==> src/rtl/r_format_mc_cpu.sv <==
// r_format_mc_cpu -- multi-cycle MIPS R-format integer core.
//
// Each instruction walks FETCH -> DECODE -> EXEC -> WB. FETCH waits for a
// valid instruction. The other three states each take one cycle.
// Writeback is registered, so wb_valid/err pulse in the cycle after WB.
// That gives 3 cycles from the acceptance edge to the pulse. At that point
// the register file already holds the new value.
//
// Ports
//   clk, rst_n    single rising-edge clock, async active-low reset
//   instr_valid   source presents instr
//   instr[31:0]   R-format word {op, rs, rt, rd, shamt, funct}
//   instr_ready   core accepts an instruction this cycle (FETCH only)
//   pc_out        address of the next instruction to fetch
//   wb_valid      one-cycle pulse: register write (wb_addr, wb_data)
//   err           one-cycle pulse: illegal instruction or signed overflow
//   dbg_addr      combinational register-file read port address
//   dbg_data      read data for dbg_addr (register 0 always reads 0)
module r_format_mc_cpu #(
  parameter  int DATA_W  = 32,
  parameter  int REG_NUM = 32,
  parameter  int ADDR_W  = 32,
  parameter  int PC_STEP = 4,
  localparam int RA_W    = (REG_NUM > 1) ? $clog2(REG_NUM) : 1
) (
  input  logic              clk,
  input  logic              rst_n,
  input  logic              instr_valid,
  input  logic [31:0]       instr,
  output logic              instr_ready,
  output logic [ADDR_W-1:0] pc_out,
  output logic              wb_valid,
  output logic [RA_W-1:0]   wb_addr,
  output logic [DATA_W-1:0] wb_data,
  output logic              err,
  input  logic [RA_W-1:0]   dbg_addr,
  output logic [DATA_W-1:0] dbg_data
);

  localparam int MSB = DATA_W - 1;

  localparam logic [5:0] F_SLL  = 6'h00;
  localparam logic [5:0] F_SRL  = 6'h02;
  localparam logic [5:0] F_SRA  = 6'h03;
  localparam logic [5:0] F_ADD  = 6'h20;
  localparam logic [5:0] F_ADDU = 6'h21;
  localparam logic [5:0] F_SUB  = 6'h22;
  localparam logic [5:0] F_SUBU = 6'h23;
  localparam logic [5:0] F_AND  = 6'h24;
  localparam logic [5:0] F_OR   = 6'h25;
  localparam logic [5:0] F_XOR  = 6'h26;
  localparam logic [5:0] F_NOR  = 6'h27;
  localparam logic [5:0] F_SLT  = 6'h2A;
  localparam logic [5:0] F_SLTU = 6'h2B;

  typedef enum logic [1:0] {FETCH, DECODE, EXEC, WB} state_t;

  typedef struct packed {
    logic [5:0] op;
    logic [4:0] rs;
    logic [4:0] rt;
    logic [4:0] rd;
    logic [4:0] shamt;
    logic [5:0] funct;
  } rinstr_t;

  state_t                           state;
  rinstr_t                          ir;
  logic [REG_NUM-1:0][DATA_W-1:0]   regs;
  logic [DATA_W-1:0]                op_a, op_b, res_q;
  logic                             bad_q;

  // Register specifiers only use their low RA_W bits.
  logic [RA_W-1:0] rs_idx, rt_idx, rd_idx;
  assign rs_idx = ir.rs[RA_W-1:0];
  assign rt_idx = ir.rt[RA_W-1:0];
  assign rd_idx = ir.rd[RA_W-1:0];

  assign instr_ready = (state == FETCH);
  assign dbg_data    = regs[dbg_addr];

  // ---------------- EXEC-stage ALU (operates on A/B latched in DECODE)
  logic [DATA_W-1:0] sum, diff, alu_res;
  logic              alu_ovf, alu_legal, sh_big;

  assign sum  = op_a + op_b;
  assign diff = op_a - op_b;
  // shamt is 5 bits, so it can exceed a narrow datapath. Those shifts
  // saturate instead of being reduced modulo the width.
  assign sh_big = (32'(ir.shamt) >= 32'(DATA_W));

  always_comb begin
    alu_res   = '0;
    alu_ovf   = 1'b0;
    alu_legal = 1'b1;
    case (ir.funct)
      F_ADD: begin
        alu_res = sum;
        alu_ovf = (op_a[MSB] == op_b[MSB]) && (sum[MSB] != op_a[MSB]);
      end
      F_ADDU: alu_res = sum;
      F_SUB: begin
        alu_res = diff;
        alu_ovf = (op_a[MSB] != op_b[MSB]) && (diff[MSB] != op_a[MSB]);
      end
      F_SUBU: alu_res = diff;
      F_AND:  alu_res = op_a & op_b;
      F_OR:   alu_res = op_a | op_b;
      F_XOR:  alu_res = op_a ^ op_b;
      F_NOR:  alu_res = ~(op_a | op_b);
      F_SLT:  alu_res = {{(DATA_W-1){1'b0}}, ($signed(op_a) < $signed(op_b))};
      F_SLTU: alu_res = {{(DATA_W-1){1'b0}}, (op_a < op_b)};
      F_SLL:  alu_res = sh_big ? '0 : (op_b << ir.shamt);
      F_SRL:  alu_res = sh_big ? '0 : (op_b >> ir.shamt);
      F_SRA:  alu_res = sh_big ? {DATA_W{op_b[MSB]}}
                               : DATA_W'($signed(op_b) >>> ir.shamt);
      default: alu_legal = 1'b0;
    endcase
  end

  // ---------------- FSM, register file and registered outputs
  always_ff @(posedge clk or negedge rst_n) begin
    if (!rst_n) begin
      state    <= FETCH;
      pc_out   <= '0;
      ir       <= '0;
      regs     <= '0;
      op_a     <= '0;
      op_b     <= '0;
      res_q    <= '0;
      bad_q    <= 1'b0;
      wb_valid <= 1'b0;
      wb_addr  <= '0;
      wb_data  <= '0;
      err      <= 1'b0;
    end else begin
      wb_valid <= 1'b0;
      err      <= 1'b0;
      case (state)
        FETCH: begin
          if (instr_valid) begin
            ir     <= rinstr_t'(instr);
            pc_out <= pc_out + ADDR_W'(PC_STEP);
            state  <= DECODE;
          end
        end
        DECODE: begin
          op_a  <= regs[rs_idx];
          op_b  <= regs[rt_idx];
          state <= EXEC;
        end
        EXEC: begin
          res_q <= alu_res;
          bad_q <= (ir.op != 6'd0) || !alu_legal || alu_ovf;
          state <= WB;
        end
        WB: begin
          if (bad_q) begin
            err <= 1'b1;
          end else begin
            wb_valid <= 1'b1;
            wb_addr  <= rd_idx;
            wb_data  <= res_q;
            // Register 0 stays zero. The pulse still reports the result.
            if (rd_idx != '0) regs[rd_idx] <= res_q;
          end
          state <= FETCH;
        end
        default: state <= FETCH;
      endcase
    end
  end

endmodule

==> config.mk <==
export PLATFORM = asap7
export DESIGN_NAME = r_format_mc_cpu
export DESIGN_NICKNAME = d
export VERILOG_FILES = /design/src/rtl/r_format_mc_cpu.sv
export SDC_FILE = /design/constraint.sdc
export NUM_CORES = 2
export LEC_CHECK = 0
export CORE_MARGIN = 1.2
export CORE_UTILIZATION = 50
export CORNER = TC
export DETAILED_ROUTE_END_ITERATION = 16
export DONT_BUFFER_PORTS = 1
export PLACE_DENSITY_LB_ADDON = 0.1
export SYNTH_ARGS = -nofsm -noshare
export SYNTH_HDL_FRONTEND = slang
export SYNTH_SLANG_ARGS = --single-unit
==> constraint.sdc <==
# times in ps, capacitances in fF
create_clock -name clk -period 440 [get_ports clk]
set_clock_uncertainty 20 [all_clocks]
set_input_delay 66 -clock clk [delete_from_list [all_inputs] [get_ports clk]]
set_output_delay 66 -clock clk [all_outputs]
set_load 1 [all_outputs]
==> run metrics <==
status finished with violations; failing checks max-slew violations, negative setup slack; Total GRT Usage 19.2%; Die Height 55.0 um; R2R Setup Slk -44 ps; share of layout cells above drive strength 1 34.3%; Leakage 1310 nW; utilization after layout 56.0%; Worst EP required 354 ps; Final Cell Area 1540 um^2; VDD IR max 6.30 mV; largest net degree at the start of global routing 216; Post-synth top flop DFFASRHQNx1; RSZ-0062 raised after global routing yes; Initial DRT Pass Iterations 6; most frequent cells in the layout 1,621 x NAND2x1, 1,317 x OA211x2, 1,192 x DFFASRHQNx1, 1,192 x TIEHIx1, 820 x AO21x1; worst r2r src op_b[0]; Worst setup EP type output port; Mean Syn Cell Area 0.124 um^2; Hold Fails Final Rpt 0; initial detailed-routing violation count 3,680; filler instances 14,722; most used cell, CP BUFx12f; Worst path max stage delay 84 ps; first-pass GRT wire length 69.5 mm; total power 20.9 mW; CP arrival 498 ps; Ports 144; largest family of logic cells by synthesized area compound AO/OA/AOI/OAI gates; Worst Reg-to-Reg Cells 12; final setup vio count 111; area post-placement 1460 um^2; fraction of registers with async set or reset after synthesis 100%; Final Non-Filler Cells 12,966; final worst-path cycle share 133%; antenna viol nets, final 0; clock sink count 1,192; final RePlAce weighted congestion 0.662; wire length on M3 24.3 mm; clock latency on the worst-skew pair 111 ps; synth-to-layout area growth 11.3%; critical path fanouts, max 94; Initial Util 50.3%; hpwl dp 34.3 mm; global route total overflow 0; M2 WL 15.8 mm; CP Class in2out; fin crit period 584 ps; die area 3030 um^2; simple-gate share of the synthesized area 24.7%; Crit Reg-Reg Endpoint res_q[28]; Root Buffer BUFx16f; Core ar. 2750 um^2; Pwr per Cell Area 13,600 nW/um^2; WP buf/inv 5; CTS tree built; Worst Hold Class in2async; Compound-Gate Fraction of Synth Area 32.5%; M4 WL 9.16 mm; placed cell count 12,559; max cap viols 0; Post-Route WL 51.3 mm; Max Clock Freq 1710 MHz; post-synthesis sequential area ratio 32.7%; CTS Buffer Depth 3; num rows 194; worst slew pin tran 362 ps; Worst path top cell family by delay buffers and inverters; YS warnings 1; # DRC 0; total CTS buffers 73; PortBufs 0; Via Count 123,418; WL/cell 3.95 um; CP startpoint kind input pin; Adder-Cell Fraction of Synth Area 0.494%; commonest non-fill, non-tap cell in the layout NAND2x1; count of cell types in the netlist 46; clock edge transition at the registers on the reported setup and hold paths 17 ps; crit path cell chain BUFx24, INVx11, BUFx12f, BUFx3, AND2x4, BUFx12f, AO221x1, AND3x1, OR3x1, OA21x2; Vias/cell 9.52; Crit-path slowest cell BUFx24; Slew Limit Fails 81; Ant. Diodes 0; Post-Synthesis Cells 11,173; Setup WS post-layout -144 ps; Seq cells post-synth 1,192; vias in the first global route 100,035; Slew HR -13.0%; setup TNS -4918 ps; die width 55.0 um; Final nets 12,365; XOR/XNOR share of the synthesized area 1.29%; H-Tree Depth 3; Post-Synthesis Cell Area 1380 um^2
==> where the power goes <==
part	switching, mW	internal (mW)
Sequential	0.830	2.89
Clock	1.30	1.99
Combinational	7.44	6.47
Total	9.57	11.3
==> worst max path at each step <==
| stage | from | cells past startpoint | to | slack (ps) |
|---|---|---|---|---|
| 2_1_floorplan | state[1] | 9 | pc_out[24] | -39 |
| 3_3_place_gp | dbg_addr[0] | 10 | dbg_data[29] | -149 |
| 3_5_place_dp | dbg_addr[0] | 10 | dbg_data[28] | -137 |
| 4_1_cts | dbg_addr[0] | 9 | dbg_data[28] | -51 |
| 5_1_grt | dbg_addr[0] | 10 | dbg_data[28] | -131 |
| 6_report | dbg_addr[0] | 10 | dbg_data[31] | -144 |
==> cell families after synthesis <==
group                    count (synthesis)
AO/OA/AOI/OAI                         4083
AND/OR/NAND/NOR                       3886
buffers and inverters                 1848
flip-flops                            1192
XOR/XNOR                               111
adder cells (fa/ha/maj)                 51
other                                    2
==> cell type report <==
| type | instances | area, um^2 | share of cell area, % |
|---|---|---|---|
| Clock buffer | 104 | 38.4 | 2.49 |
| Clock inverter | 30 | 3.16 | 0.205 |
| Inverter | 665 | 29.8 | 1.94 |
| Multi-Input combinational cell | 8131 | 817 | 53.1 |
| Sequential cell | 1192 | 452 | 29.3 |
| Tap cell | 584 | 17.0 | 1.11 |
| Tie cell | 1194 | 52.2 | 3.39 |
| Timing Repair Buffer | 1066 | 130 | 8.46 |
==> synthesized netlist by cell type, drive strengths merged (2+ instances only) <==
library cell  instances  area (um^2)
AOI211                8         1.40
OAI22                68         9.91
OA211              1317          154
AND3                604         52.8
OA31                  5         1.09
AO21                824         72.1
AOI22                23         3.35
AOI221                7         1.43
AO31                  2        0.467
OA33                  3        0.437
OA21                807         82.4
AO32                 33         3.85
OR5                   5        0.583
AND2                555         48.6
NOR3                  5        0.802
AOI21               755         88.1
BUF                1183         86.5
DFFASRHQN          1192          452
XNOR2                86         13.8
OAI21                67         7.81
AO22                 48         6.30
AND5                  4        0.467
AO221                91         13.3
AND4                 25         2.55
NAND3                 7         1.25
OR3                 613         53.6
XOR2                 25         4.01
OA22                 19         2.77
NOR2                288         25.2
OA222                 3        0.525
FA                    2        0.408
OR2                 129         11.3
OR4                  30         3.06
INV                 665         29.1
NAND2              1621          142
MAJ                  49         6.43
==> state kept, by name (all words and copies together) (netlist names) <==
signal and cells:
bad_q 1, err 1, ir 17, op_a 32, op_b 32, pc_out 30
rd_idx 5, regs 992, res_q 32, rs_idx 5, rt_idx 5, state 2
wb_addr 5, wb_data 32, wb_valid 1
==> routing by layer <==
metal	vias to the layer above	track usage, %	share of wire, %
M1	40097	-	-
M2	69238	43.3	31
M3	12796	38.4	47
M4	1235	8.18	18
M5	50	4.47	3.9
M6	2	0.115	0.15
M7	-	0	0
==> tightest hold or removal path: cells and delay by family <==
| family | cells | cell delay, ps |
|---|---|---|
| buffers and inverters | 5 | 100 |
==> metrics by stage <==
stage	hold WS, ps	setup WS, ps
2_1_floorplan	24.8	-39.5
3_3_place_gp	25.4	-149
3_5_place_dp	25.5	-137
4_1_cts	0.459	-51.4
5_1_grt	7.90	-131
6_report	10.5	-144
==> what timing repair did <==
action	CTS	global route
pin swaps	55	76
setup buffers	29	50
endpoints found under the hold margin	154	34
hold buffers	144	4
resized for setup	74	51
cloned	21	19
setup endpoints to repair	64	480
(Power assumes the default switching activity.)
